## src/rtl/apb_traffic_gen_if.sv

```systemverilog
// APB bus between the traffic generator (master) and the device under exercise (slave).
//   master: drives psel/penable/pwrite/paddr/pwdata, receives prdata/pready/pslverr
//   slave : the reverse
interface apb_traffic_gen_if #(
    parameter int ADDR_W = 32,
    parameter int DATA_W = 32
);
    logic              psel;
    logic              penable;
    logic              pwrite;
    logic [ADDR_W-1:0] paddr;
    logic [DATA_W-1:0] pwdata;
    logic [DATA_W-1:0] prdata;
    logic              pready;
    logic              pslverr;

    modport master (
        output psel, penable, pwrite, paddr, pwdata,
        input  prdata, pready, pslverr
    );

    modport slave (
        input  psel, penable, pwrite, paddr, pwdata,
        output prdata, pready, pslverr
    );
endinterface

```

## src/rtl/apb_traffic_gen.sv

```systemverilog
// APB BIST master: writes NUM_TXN words of an incrementing pattern starting at BASE_ADDR,
// reads them back, compares, and reports pass/fail with a saturating error count.
// Ports:
//   pclk, preset       clock, synchronous active-high reset
//   start              one-cycle pulse, accepted only when not busy
//   busy/done/pass     run status; done and pass hold until the next accepted start
//   err_count          mismatches + pslverr responses (+ watchdog), saturating
//   first_err_addr     paddr of the first error of the run
//   timeout            run aborted by the ACCESS watchdog
//   apb                APB master side of apb_traffic_gen_if
// Optional feature: define APB_TGEN_TIMEOUT_EN to enable the ACCESS watchdog
// (TIMEOUT_CYC wait cycles -> one error, timeout=1, run ends). Without it ACCESS waits forever.
module apb_traffic_gen #(
    parameter int                ADDR_W      = 32,
    parameter int                DATA_W      = 32,
    parameter int                NUM_TXN     = 20,
    parameter logic [ADDR_W-1:0] BASE_ADDR   = '0,
    parameter int unsigned       ADDR_STRIDE = DATA_W / 8,
    parameter logic [31:0]       SEED        = 32'hA5A50000,
    parameter int unsigned       PATTERN_INC = 1,
    parameter int                ERR_W       = 16,
    parameter int                TIMEOUT_CYC = 256
) (
    input  logic              pclk,
    input  logic              preset,
    input  logic              start,
    output logic              busy,
    output logic              done,
    output logic              pass,
    output logic [ERR_W-1:0]  err_count,
    output logic [ADDR_W-1:0] first_err_addr,
    output logic              timeout,
    apb_traffic_gen_if.master apb
);
    localparam int                IDX_W    = (NUM_TXN > 1) ? $clog2(NUM_TXN) : 1;
    localparam logic [IDX_W-1:0]  LAST_IDX = IDX_W'(NUM_TXN - 1);
    localparam logic [ADDR_W-1:0] STRIDE_A = ADDR_W'(ADDR_STRIDE);
    localparam logic [DATA_W-1:0] SEED_D   = DATA_W'(SEED);
    localparam logic [DATA_W-1:0] INC_D    = DATA_W'(PATTERN_INC);

    typedef enum logic [1:0] {S_IDLE, S_SETUP, S_ACCESS, S_DONE} state_t;

    state_t            state_q, state_d;
    logic              rd_q, rd_d;           // 0 = write phase, 1 = read phase
    logic [IDX_W-1:0]  idx_q, idx_d;
    logic [ADDR_W-1:0] paddr_q, paddr_d;
    logic [DATA_W-1:0] pat_q, pat_d;         // pattern for the current index (write data / read expect)
    logic [DATA_W-1:0] pwdata_q, pwdata_d;
    logic              pwrite_q, pwrite_d;
    logic [ERR_W-1:0]  cnt_q, cnt_d;
    logic [ADDR_W-1:0] first_q, first_d;
    logic              done_q, done_d;
    logic              pass_q, pass_d;
    logic              tmo_q, tmo_d;
    logic              xfer_ok, err_hit, tmo_hit;

`ifdef APB_TGEN_TIMEOUT_EN
    localparam int               WD_W    = $clog2(TIMEOUT_CYC + 1);
    localparam logic [WD_W-1:0]  WD_LAST = WD_W'(TIMEOUT_CYC - 1);
    logic [WD_W-1:0] wd_q, wd_d;
`endif

    always_comb begin
        state_d  = state_q;
        rd_d     = rd_q;
        idx_d    = idx_q;
        paddr_d  = paddr_q;
        pat_d    = pat_q;
        pwdata_d = pwdata_q;
        pwrite_d = pwrite_q;
        cnt_d    = cnt_q;
        first_d  = first_q;
        done_d   = done_q;
        pass_d   = pass_q;
        tmo_d    = tmo_q;
`ifdef APB_TGEN_TIMEOUT_EN
        wd_d     = wd_q;
        tmo_hit  = (state_q == S_ACCESS) && !apb.pready && (wd_q == WD_LAST);
`else
        tmo_hit  = 1'b0;
`endif
        xfer_ok  = (state_q == S_ACCESS) && apb.pready;
        err_hit  = xfer_ok && (apb.pslverr || (!pwrite_q && (apb.prdata != pat_q)));

        // Error bookkeeping first so the DONE branch can evaluate pass on the updated count.
        if (err_hit || tmo_hit) begin
            if (cnt_q == '0)
                first_d = paddr_q;
            if (cnt_q != {ERR_W{1'b1}})
                cnt_d = cnt_q + 1'b1;
        end

        case (state_q)
            S_IDLE, S_DONE: begin
                if (start) begin
                    state_d  = S_SETUP;
                    rd_d     = 1'b0;
                    idx_d    = '0;
                    paddr_d  = BASE_ADDR;
                    pat_d    = SEED_D;
                    pwdata_d = SEED_D;
                    pwrite_d = 1'b1;
                    cnt_d    = '0;
                    first_d  = '0;
                    done_d   = 1'b0;
                    pass_d   = 1'b0;
                    tmo_d    = 1'b0;
`ifdef APB_TGEN_TIMEOUT_EN
                    wd_d     = '0;
`endif
                end
            end
            S_SETUP: state_d = S_ACCESS;
            S_ACCESS: begin
                if (xfer_ok) begin
`ifdef APB_TGEN_TIMEOUT_EN
                    wd_d = '0;
`endif
                    if (idx_q == LAST_IDX && rd_q) begin
                        state_d = S_DONE;
                        done_d  = 1'b1;
                        pass_d  = (cnt_d == '0);
                    end else if (idx_q == LAST_IDX) begin
                        // Write phase finished: restart the address/pattern sequence for reads.
                        state_d  = S_SETUP;
                        rd_d     = 1'b1;
                        idx_d    = '0;
                        paddr_d  = BASE_ADDR;
                        pat_d    = SEED_D;
                        pwdata_d = '0;
                        pwrite_d = 1'b0;
                    end else begin
                        state_d  = S_SETUP;
                        idx_d    = idx_q + 1'b1;
                        paddr_d  = paddr_q + STRIDE_A;
                        pat_d    = pat_q + INC_D;
                        pwdata_d = rd_q ? '0 : (pat_q + INC_D);
                    end
                end
`ifdef APB_TGEN_TIMEOUT_EN
                else if (tmo_hit) begin
                    state_d = S_DONE;
                    done_d  = 1'b1;
                    pass_d  = 1'b0;
                    tmo_d   = 1'b1;
                    wd_d    = '0;
                end else begin
                    wd_d = wd_q + 1'b1;
                end
`endif
            end
            default: state_d = S_IDLE;
        endcase
    end

    always_ff @(posedge pclk) begin
        if (preset) begin
            state_q  <= S_IDLE;
            rd_q     <= 1'b0;
            idx_q    <= '0;
            paddr_q  <= '0;
            pat_q    <= '0;
            pwdata_q <= '0;
            pwrite_q <= 1'b0;
            cnt_q    <= '0;
            first_q  <= '0;
            done_q   <= 1'b0;
            pass_q   <= 1'b0;
            tmo_q    <= 1'b0;
`ifdef APB_TGEN_TIMEOUT_EN
            wd_q     <= '0;
`endif
        end else begin
            state_q  <= state_d;
            rd_q     <= rd_d;
            idx_q    <= idx_d;
            paddr_q  <= paddr_d;
            pat_q    <= pat_d;
            pwdata_q <= pwdata_d;
            pwrite_q <= pwrite_d;
            cnt_q    <= cnt_d;
            first_q  <= first_d;
            done_q   <= done_d;
            pass_q   <= pass_d;
            tmo_q    <= tmo_d;
`ifdef APB_TGEN_TIMEOUT_EN
            wd_q     <= wd_d;
`endif
        end
    end

    assign busy           = (state_q == S_SETUP) || (state_q == S_ACCESS);
    assign done           = done_q;
    assign pass           = pass_q;
    assign err_count      = cnt_q;
    assign first_err_addr = first_q;
    assign timeout        = tmo_q;

    assign apb.psel    = busy;
    assign apb.penable = (state_q == S_ACCESS);
    assign apb.pwrite  = pwrite_q;
    assign apb.paddr   = paddr_q;
    assign apb.pwdata  = pwdata_q;
endmodule

```

## src/flat_wrapper.sv

```systemverilog
// flat-port wrapper written by rule: the top's interface ports become plain ports
module apb_traffic_gen_flat 
#(
    parameter int                ADDR_W      = 32,
    parameter int                DATA_W      = 32,
    parameter int                NUM_TXN     = 20,
    parameter logic [ADDR_W-1:0] BASE_ADDR   = '0,
    parameter int unsigned       ADDR_STRIDE = DATA_W / 8,
    parameter logic [31:0]       SEED        = 32'hA5A50000,
    parameter int unsigned       PATTERN_INC = 1,
    parameter int                ERR_W       = 16,
    parameter int                TIMEOUT_CYC = 256
)
  (pclk, preset, start, busy, done, pass, err_count, first_err_addr, timeout, apb_psel, apb_penable, apb_pwrite, apb_paddr, apb_pwdata, apb_prdata, apb_pready, apb_pslverr);
  apb_traffic_gen_if #(.ADDR_W(ADDR_W), .DATA_W(DATA_W)) apb_i ();
  input  logic pclk;
  input  logic preset;
  input  logic start;
  output logic busy;
  output logic done;
  output logic pass;
  output logic [ERR_W-1:0] err_count;
  output logic [ADDR_W-1:0] first_err_addr;
  output logic timeout;
  output wire logic [$bits(apb_i.psel)-1:0] apb_psel;
  output wire logic [$bits(apb_i.penable)-1:0] apb_penable;
  output wire logic [$bits(apb_i.pwrite)-1:0] apb_pwrite;
  output wire logic [$bits(apb_i.paddr)-1:0] apb_paddr;
  output wire logic [$bits(apb_i.pwdata)-1:0] apb_pwdata;
  input wire logic [$bits(apb_i.prdata)-1:0] apb_prdata;
  input wire logic [$bits(apb_i.pready)-1:0] apb_pready;
  input wire logic [$bits(apb_i.pslverr)-1:0] apb_pslverr;
  assign apb_psel = apb_i.psel;
  assign apb_penable = apb_i.penable;
  assign apb_pwrite = apb_i.pwrite;
  assign apb_paddr = apb_i.paddr;
  assign apb_pwdata = apb_i.pwdata;
  assign apb_i.prdata = apb_prdata;
  assign apb_i.pready = apb_pready;
  assign apb_i.pslverr = apb_pslverr;
  apb_traffic_gen #(.ADDR_W(ADDR_W), .DATA_W(DATA_W), .NUM_TXN(NUM_TXN), .BASE_ADDR(BASE_ADDR), .ADDR_STRIDE(ADDR_STRIDE), .SEED(SEED), .PATTERN_INC(PATTERN_INC), .ERR_W(ERR_W), .TIMEOUT_CYC(TIMEOUT_CYC)) u_core (.pclk(pclk), .preset(preset), .start(start), .busy(busy), .done(done), .pass(pass), .err_count(err_count), .first_err_addr(first_err_addr), .timeout(timeout), .apb(apb_i));
endmodule
```

## config.mk

```make
export PLATFORM = asap7
export DESIGN_NAME = apb_traffic_gen_flat
export DESIGN_NICKNAME = d
export VERILOG_FILES = /design/src/rtl/apb_traffic_gen_if.sv /design/src/rtl/apb_traffic_gen.sv /design/src/flat_wrapper.sv
export SDC_FILE = /design/constraint.sdc
export NUM_CORES = 1
export LEC_CHECK = 0
export BUFFER_PORTS_ARGS = -buffer_cell BUFx2_ASAP7_75t_R
export CORE_MARGIN = 1
export CORE_UTILIZATION = 56
export CORNER = WC
export DETAILED_ROUTE_END_ITERATION = 10
export PLACE_DENSITY = 0.92
export SLEW_MARGIN = 20
export SYNTH_ARGS = -nofsm -noshare
export SYNTH_HDL_FRONTEND = slang
export SYNTH_SLANG_ARGS = --single-unit
```

## constraint.sdc

```tcl
# times in ps, capacitances in fF
create_clock -name pclk -period 895 [get_ports pclk]
set_input_delay 134.25 -clock pclk [delete_from_list [all_inputs] [get_ports pclk]]
set_output_delay 134.25 -clock pclk [all_outputs]
set_load 10 [all_outputs]
```

==> impl_metrics.env, run 1 <==
export IMPL_status="finished, final reports clean"
export IMPL_area_growth_pct=12.4
export IMPL_final_area_sq_um=130
export IMPL_slew_headroom_pct=30.8
export IMPL_wl_m3_microns=1160
export IMPL_synth_area_sq_um=116
export IMPL_start_util_pct=57.5
export IMPL_grt_pass1_wl_microns=3700
export IMPL_r2r_start="u_core.pat_q[3]"
export IMPL_cts_resized_gates=0
export IMPL_yosysUniqueCellTypes=35
export IMPL_clk_latency_ps=125
export IMPL_r2r_end="u_core.pat_q[31]"
export IMPL_tns_ps=0
export IMPL_layout_common_cells="158 x BUFx2, 153 x DFFHQNx1, 145 x INVx1"
export IMPL_die_height_microns=16.4
export IMPL_globalplace_congestion=0.571
export IMPL_drt_pass1_iterations=4
export IMPL_worstSetupStartpoint="u_core.pat_q[3]"
export IMPL_drive_gt1_share_pct=38.0
export IMPL_n_antenna_cell=0
export IMPL_worstPathRequired_ps=996
export IMPL_use_m4_pct=2.98
export IMPL_fin_nets=1058
export IMPL_clock_path_buffers=2
export IMPL_ctsHoldBuffers=0
export IMPL_drt_wl_total_microns=2360
export IMPL_hold_viol=0
export IMPL_cts_setup_buffers=0
export IMPL_path_max_fanout=8
export IMPL_min_path_type="input port to register"
export IMPL_reg2reg_setup_slack_ps=132
export IMPL_rsz0062_at_grt="no"
export IMPL_clock_sinks=153
export IMPL_dp_hpwl_microns=1730
export IMPL_fmax_ghz=1.31
export IMPL_busiest_layer="M2"
export IMPL_cts_buffers=17
export IMPL_root_buffer="BUFx4"
export IMPL_regArea_sq_um=44.6
export IMPL_cts_clk_slew_worst_paths_ps=25
export IMPL_crit_end="u_core.pat_q[31]"
export IMPL_ant_nets=0
export IMPL_multi_input_area_sq_um=57.0
export IMPL_ios=156
export IMPL_m4WireLength_microns=234
export IMPL_min_period_ps=763
export IMPL_die_area_sq_um=268
export IMPL_drv_cap=0
export IMPL_r2r_cells=9
export IMPL_grt_pass1_vias=7732
export IMPL_fin_skew_ps=9.29
export IMPL_drc_errors=0
export IMPL_layout_commonest_cell="BUFx2"
export IMPL_yosysWarnings=1
export IMPL_htree_levels=4
export IMPL_fp_row_count=52
export IMPL_dp_cells=1104
export IMPL_cp_arrival_ps=863
export IMPL_postSynthAreaPerCell_sq_um=0.123
export IMPL_die_w_microns=16.4
export IMPL_post_drt_wl_per_cell_microns=2.07
export IMPL_finalSetupViolations=0
export IMPL_num_vias=8279
export IMPL_cp_end_kind="register"
export IMPL_grt_max_degree=45
export IMPL_drtIter0Drc=213
export IMPL_track_usage_pct=10.6
export IMPL_io_buffer_count=152
export IMPL_slew_violations=0
export IMPL_critical_path_class="register to register"
export IMPL_worstSetupStartpointType="register"
export IMPL_m2_usage_pct=23.3
export IMPL_p_leak_nw=1780
export IMPL_grt_ovfl_total=0
export IMPL_ys_ff_latch=153
export IMPL_netlist_instances=939
export IMPL_coreArea_sq_um=201
export IMPL_yosysSeqAreaShare_pct=38.6
export IMPL_worst_pin_slew_ps=222
export IMPL_p_per_area_nw_per_um2=3150
export IMPL_ir_drop_mv=1.30
export IMPL_stdcell_count=1138
export IMPL_timing_final_crit_share_pct=85.2
export IMPL_avgViaCountPerCell=7.28
export IMPL_dpl_instance_area_sq_um=123
export IMPL_cts_tree="built"
export IMPL_nFillCells=969
export IMPL_gr_usage_m3_pct=21.4
export IMPL_wl_m2_microns=825
[state kept, by name (all words and copies together) (netlist names)]
name / cells
u_core.idx_q: 5
u_core.first_err_addr: 32
u_core.rd_q: 1
u_core.apb.paddr: 30
u_core.state_q: 2
u_core.apb.pwrite: 1
u_core.done: 1
u_core.pass: 1
u_core.err_count: 16
u_core.apb.pwdata: 32
u_core.pat_q: 32
[critical path, stage by stage, from the launching register on]
cell and delay, ps:
DFFHQNx1 113, OR5x1 118, OR4x1 76, OR3x1 80, OR4x1 104, OR3x1 71
OR3x1 67, AO21x1 43, NAND2x1 18, AND3x2 45
[report_power, final]
group / internal (mW) / switching (mW) / leakage (nW)
Sequential: 0.169 / 0.00713 / 393
Clock: 0.0909 / 0.0716 / 119
Combinational: 0.0263 / 0.0425 / 1260
Total: 0.286 / 0.121 / 1780
[cells in the mapped netlist (all sizes together)]
library cell,count,area share [%]
AND2,46,3.5
AND3,40,3.0
AND4,6,0.53
AND5,2,0.20
AO21,33,2.5
AO22,4,0.45
AO221,3,0.38
AO32,22,2.2
AO33,1,0.13
AOI21,16,1.6
AOI22,3,0.38
BUF,100,6.6
DFFHQN,153,39
INV,145,5.5
NAND2,81,6.1
NOR2,27,2.1
NOR3,1,0.14
OA21,28,2.5
OA211,36,3.6
OA222,1,0.15
OAI21,14,1.4
OAI22,8,1.0
OR2,22,1.7
OR3,50,3.8
OR4,19,1.7
OR5,12,1.2
TIELO,1,0.038
XNOR2,62,8.6
XOR2,3,0.42
[worst min path at each step]
stage,from,to,slack [ps],depth (start not counted)
2_1_floorplan,u_core.apb.pwdata[19],u_core.apb.pwdata[19],75,1
3_5_place_dp,u_core.apb.pwdata[9],u_core.apb.pwdata[9],78,1
5_1_grt,start,u_core.state_q[1],50,2
4_1_cts,start,u_core.state_q[1],53,2
3_3_place_gp,u_core.apb.pwdata[9],u_core.apb.pwdata[9],78,1
6_report,start,u_core.state_q[1],56,2
[logic make-up (layout without fill, tap and decap cells)]
family / count (synthesis) / count (layout) / synth area share (%)
simple gates: 306 / 306 / 24.0
flops: 153 / 153 / 38.6
buf+inv: 245 / 338 / 12.0
other cells: 1 / 3 / 0.0378
compound gates: 169 / 169 / 16.3
xor+xnor: 65 / 65 / 9.03
[routing by layer]
| metal | part of all wire [%] | vias to the layer above |
|---|---|---|
| M4 | 9.9 | 160 |
| M1 | - | 3200 |
| M3 | 49 | 590 |
| M6 | 0 | 0 |
| M7 | 0 | - |
| M5 | 5.8 | 0 |
| M2 | 35 | 4329 |
[cell type report]
cell class,count,area share [%]
Tie cell,3,0.101
Clock inverter,12,1.84
Multi-Input combinational cell,540,43.9
Inverter,145,4.88
Tap cell,104,2.33
Clock buffer,20,3.42
Sequential cell,153,34.3
Timing Repair Buffer,161,9.20
[through the flow]
stage,setup WS (ps),utilization [%],power [mW],hold WS (ps)
after floorplan,161,-,0.244,74.6
after global placement,150,61.1,0.250,77.6
after detailed placement,140,61.1,0.251,78.0
after CTS,143,64.5,0.409,53.1
after global routing,120,64.7,0.418,50.0
final,132,64.7,0.409,55.9
(Power assumes the default switching activity.)
==> run 2, diff against run 1 <==
==> constraint.sdc (replaced) <==
# times in ps, capacitances in fF
create_clock -name pclk -period 896 [get_ports pclk]
set_input_delay 0 -clock pclk [delete_from_list [all_inputs] [get_ports pclk]]
set_output_delay 0 -clock pclk [all_outputs]
set_load 10 [all_outputs]
==> run 2 against run 1 <==
  * Non-clock buffer count rose by 18
  * Setup slack improved by 10 ps
  * Clock-buffer cell count fell by 1
  * Core utilization rose by 0.60 points
  * Sequential share of layout area fell by 0.31 points
  * Register-to-register slack improved by 10 ps
  * Total power fell by 1.5%
==> impl_metrics.env, run 2 (synthesis results as in run 1) <==
export IMPL_num_vias=8334
export IMPL_hold_viol=0
export IMPL_ir_drop_mv=1.25
export IMPL_fp_row_count=52
export IMPL_p_per_area_nw_per_um2=3070
export IMPL_cts_tree="built"
export IMPL_min_period_ps=754
export IMPL_drive_gt1_share_pct=39.1
export IMPL_drt_pass1_iterations=4
export IMPL_path_max_fanout=8
export IMPL_m4WireLength_microns=245
export IMPL_n_antenna_cell=0
export IMPL_drv_cap=0
export IMPL_wl_m2_microns=828
export IMPL_clock_sinks=153
export IMPL_status="finished, final reports clean"
export IMPL_die_height_microns=16.4
export IMPL_cp_arrival_ps=856
export IMPL_cts_clk_slew_worst_paths_ps=25
export IMPL_drc_errors=0
export IMPL_drtIter0Drc=167
export IMPL_stdcell_count=1156
export IMPL_worst_pin_slew_ps=216
export IMPL_dp_cells=1109
export IMPL_fmax_ghz=1.33
export IMPL_postLayoutSetupSlackWorst_ps=142
export IMPL_finalSetupViolations=0
export IMPL_multi_input_area_sq_um=57.0
export IMPL_layout_common_cells="174 x BUFx2, 153 x DFFHQNx1, 145 x INVx1"
export IMPL_clk_latency_ps=126
export IMPL_start_util_pct=57.5
export IMPL_cts_resized_gates=0
export IMPL_area_growth_pct=13.4
export IMPL_slew_violations=0
export IMPL_cts_setup_buffers=0
export IMPL_die_area_sq_um=268
export IMPL_regArea_sq_um=44.6
export IMPL_avgViaCountPerCell=7.21
export IMPL_grt_pass1_wl_microns=3770
export IMPL_htree_levels=4
export IMPL_ant_nets=0
export IMPL_final_area_sq_um=131
export IMPL_clock_path_buffers=2
export IMPL_dp_slack_ps=157
export IMPL_coreArea_sq_um=201
export IMPL_grt_max_degree=45
export IMPL_critical_path_class="register to register"
export IMPL_io_buffer_count=152
export IMPL_root_buffer="BUFx4"
export IMPL_fin_util_pct=65.3
export IMPL_worstPathRequired_ps=998
export IMPL_drt_wl_total_microns=2410
export IMPL_highest_layer="M6"
export IMPL_post_drt_wl_per_cell_microns=2.08
export IMPL_min_path_type="input port to register"
export IMPL_timing_final_crit_share_pct=84.1
export IMPL_rsz0062_at_grt="no"
export IMPL_track_usage_pct=10.9
export IMPL_fin_skew_ps=9.13
export IMPL_hold_slack_ps=17.3
export IMPL_p_leak_nw=1790
export IMPL_grt_ovfl_total=0
export IMPL_grt_pass1_vias=7875
export IMPL_worstSetupStartpointType="register"
export IMPL_die_w_microns=16.4
export IMPL_ios=156
export IMPL_nFillCells=930
export IMPL_dp_hpwl_microns=1760
export IMPL_total_power_uw=403
export IMPL_fin_nets=1076
export IMPL_layout_commonest_cell="BUFx2"
export IMPL_slew_headroom_pct=32.6
export IMPL_cp_end_kind="register"
export IMPL_dpl_instance_area_sq_um=123
export IMPL_wl_m3_microns=1210
export IMPL_ctsHoldBuffers=15
export IMPL_cts_buffers=17
export IMPL_globalplace_congestion=0.596
export IMPL_tns_ps=0
## run 2: cell count changes in the layout (fill, tap and decap cells not counted), sizes merged
cell and delta:
CKINVDC +1, BUF +17
## run 2: critical path, cell delays in order (launching register included)
cell and delay (ps):
DFFHQNx1 118, OR5x1 112, OR4x1 74, OR3x1 82, OR4x1 103, OR3x1 69
OR3x1 67, AO21x1 42, NAND2x1 17, AND3x2 44
## run 2: final cells by class
class,instances,share of cell area (%)
multi-input cells,540,43.5
flip-flops and latches,153,34.0
repair buffers,179,10.1
inverters,145,4.84
clock buffers,19,3.06
well taps,104,2.31
clock inverters,13,2.05
tie cells,3,0.100
## run 2: power by group
group          total (mW)  internal (mW)  switching, mW
clock network       0.155         0.0825         0.0722
registers           0.176          0.169        0.00693
logic              0.0720         0.0273         0.0433
total               0.403          0.279          0.122
## run 2: final timing paths
| path | cells after the start | slack (ps) | start | to |
|---|---|---|---|---|
| max | 9 | 142 | u_core.pat_q[1] | u_core.pat_q[31] |
| min | 4 | 17 | preset | u_core.pat_q[7] |
| max reg2reg | 9 | 142 | u_core.pat_q[1] | u_core.pat_q[31] |
| min reg2reg | 1 | 79 | u_core.apb.pwdata[19] | u_core.apb.pwdata[19] |
## run 2: routing by layer
layer  global-route usage (%)  vias up
M7                          0        -
M6                          0        0
M5                       3.81        2
M4                       3.25      147
M3                       22.8      571
M2                       23.0     4377
M1                          -     3237
==> run 3, diff against run 2 <==
- clock period: 896 -> 790 ps (I/O delays scaled with it)
==> run 3 against run 2 <==
  * First-iteration DRC count rose by 29%
  * Highest routed layer is now M5
  * Flip-flop and latch count did not move
  * Critical path type unchanged
  * Register-to-register slack got worse by 72 ps
  * Cell count did not move
  * Via count fell by 0.31%
==> impl_metrics.env, run 3 (synthesis results as in run 1) <==
export IMPL_worstHoldPathCells=6
export IMPL_r2r_start="u_core.pat_q[24]"
export IMPL_fp_row_count=52
export IMPL_p_leak_nw=1780
export IMPL_wl_m2_microns=816
export IMPL_r2r_cells=9
export IMPL_drtIter0Drc=216
export IMPL_status="finished, final reports clean"
export IMPL_path_max_fanout=12
export IMPL_grt_ovfl_total=0
export IMPL_die_w_microns=16.4
export IMPL_slew_violations=0
export IMPL_critical_path_class="register to register"
export IMPL_hold_viol=0
export IMPL_cts_tree="built"
export IMPL_min_path_type="input port to register"
export IMPL_timing_final_crit_share_pct=91.1
export IMPL_n_antenna_cell=0
export IMPL_cp_arrival_ps=836
export IMPL_slew_headroom_pct=29.7
export IMPL_fin_util_pct=65.5
export IMPL_ir_drop_mv=1.54
export IMPL_fin_nets=1076
export IMPL_postLayoutSetupSlackWorst_ps=70.1
export IMPL_num_vias=8308
export IMPL_grt_max_degree=45
export IMPL_dp_slack_ps=81.6
export IMPL_hold_slack_ps=14.1
export IMPL_fin_skew_ps=10.6
export IMPL_nFillCells=967
export IMPL_clock_path_buffers=2
export IMPL_drv_cap=0
export IMPL_min_period_ps=720
export IMPL_fmax_ghz=1.39
export IMPL_layout_commonest_cell="BUFx2"
export IMPL_root_buffer="BUFx4"
export IMPL_cts_buffers=17
export IMPL_io_buffer_count=152
export IMPL_dp_cells=1112
export IMPL_die_area_sq_um=268
export IMPL_tns_ps=0
export IMPL_drt_wl_total_microns=2390
export IMPL_cts_resized_gates=0
export IMPL_r2r_end="u_core.first_err_addr[28]"
export IMPL_post_drt_wl_per_cell_microns=2.07
export IMPL_area_growth_pct=13.8
export IMPL_worstSetupStartpoint="u_core.pat_q[24]"
export IMPL_coreArea_sq_um=201
export IMPL_reg2reg_setup_slack_ps=70
export IMPL_globalplace_congestion=0.583
export IMPL_worstPathRequired_ps=906
export IMPL_stdcell_count=1156
export IMPL_drt_pass1_iterations=4
export IMPL_regArea_sq_um=44.6
export IMPL_hold_end="u_core.pat_q[23]"
export IMPL_worst_pin_slew_ps=225
export IMPL_cts_clk_slew_worst_paths_ps=27
export IMPL_wl_m3_microns=1210
export IMPL_clock_sinks=153
export IMPL_grt_pass1_wl_microns=3710
export IMPL_finalSetupViolations=0
export IMPL_grt_pass1_vias=7807
export IMPL_cp_end_kind="register"
export IMPL_die_height_microns=16.4
export IMPL_m4WireLength_microns=240
export IMPL_rsz0062_at_grt="no"
export IMPL_min_from="preset"
export IMPL_ios=156
export IMPL_p_per_area_nw_per_um2=3440
export IMPL_final_area_sq_um=132
export IMPL_htree_levels=4
export IMPL_dpl_instance_area_sq_um=123
export IMPL_clk_latency_ps=129
export IMPL_total_power_uw=453
export IMPL_drc_errors=0
export IMPL_layout_common_cells="175 x BUFx2, 153 x DFFHQNx1, 145 x INVx1"
export IMPL_avgViaCountPerCell=7.19
export IMPL_worstSetupStartpointType="register"
export IMPL_start_util_pct=57.5
export IMPL_dp_hpwl_microns=1750
export IMPL_track_usage_pct=10.7
export IMPL_multi_input_area_sq_um=57.0
export IMPL_drive_gt1_share_pct=39.1
export IMPL_ant_nets=0
==> run 3: changes by cell type in the layout (fill, tap and decap cells not counted) <==
cell / previous run / this run
CKINVDCx10: 0 / 3
INVx5: 2 / 5
INVx6: 3 / 0
BUFx6f: 3 / 1
CKINVDCx5p33: 2 / 0
CKINVDCx8: 2 / 4
INVx3: 2 / 0
BUFx10: 17 / 16
BUFx2: 174 / 175
BUFx24: 1 / 0
BUFx3: 2 / 3
CKINVDCx6p67: 2 / 3
==> run 3: layer usage <==
layer / part of all wire, % / up-vias / global-route usage [%]
M2: 34 / 4383 / 22.3
M4: 10 / 140 / 3.29
M7: 0 / - / 0
M1: - / 3236 / -
M5: 5.1 / 0 / 3.63
M6: 0 / 0 / 0
M3: 51 / 549 / 22.8
==> run 3: critical path: stages, from the launching register on <==
cell	delay (ps)
DFFHQNx1	121
XNOR2x2	72
OR4x1	64
OR5x1	65
OR4x1	75
AOI22x1	71
OR3x1	91
BUFx3	71
NAND2x1	19
OA211x2	55
==> run 3: final cells by class <==
cell class / instances / share of cell area [%]
multi-input combinational: 540 / 43.3
sequential: 153 / 33.9
timing repair buffer: 179 / 10.0
inverter: 145 / 4.82
clock inverter: 15 / 2.96
clock buffer: 17 / 2.56
tap: 104 / 2.30
tie: 3 / 0.0997
==> run 3: worst max path at each step <==
stage	slack (ps)	depth (start not counted)	to
floorplan	56	13	u_core.pat_q[31]
global placement	89	9	u_core.pass
detailed placement	82	9	u_core.pass
CTS	74	9	u_core.first_err_addr[28]
global route	53	9	u_core.first_err_addr[4]
finish	70	9	u_core.first_err_addr[28]
==> run 3: repair_timing <==
action                    4_1_cts  5_1_grt
hold buffers                   12        0
setup buffers                   0        0
hold endpoints to repair       32        0
==> run 3: power by group <==
| group | internal, mW | switching, mW |
|---|---|---|
| Sequential | 0.191 | 0.00761 |
| Combinational | 0.0307 | 0.0492 |
| Clock | 0.0839 | 0.0887 |
| Total | 0.306 | 0.146 |
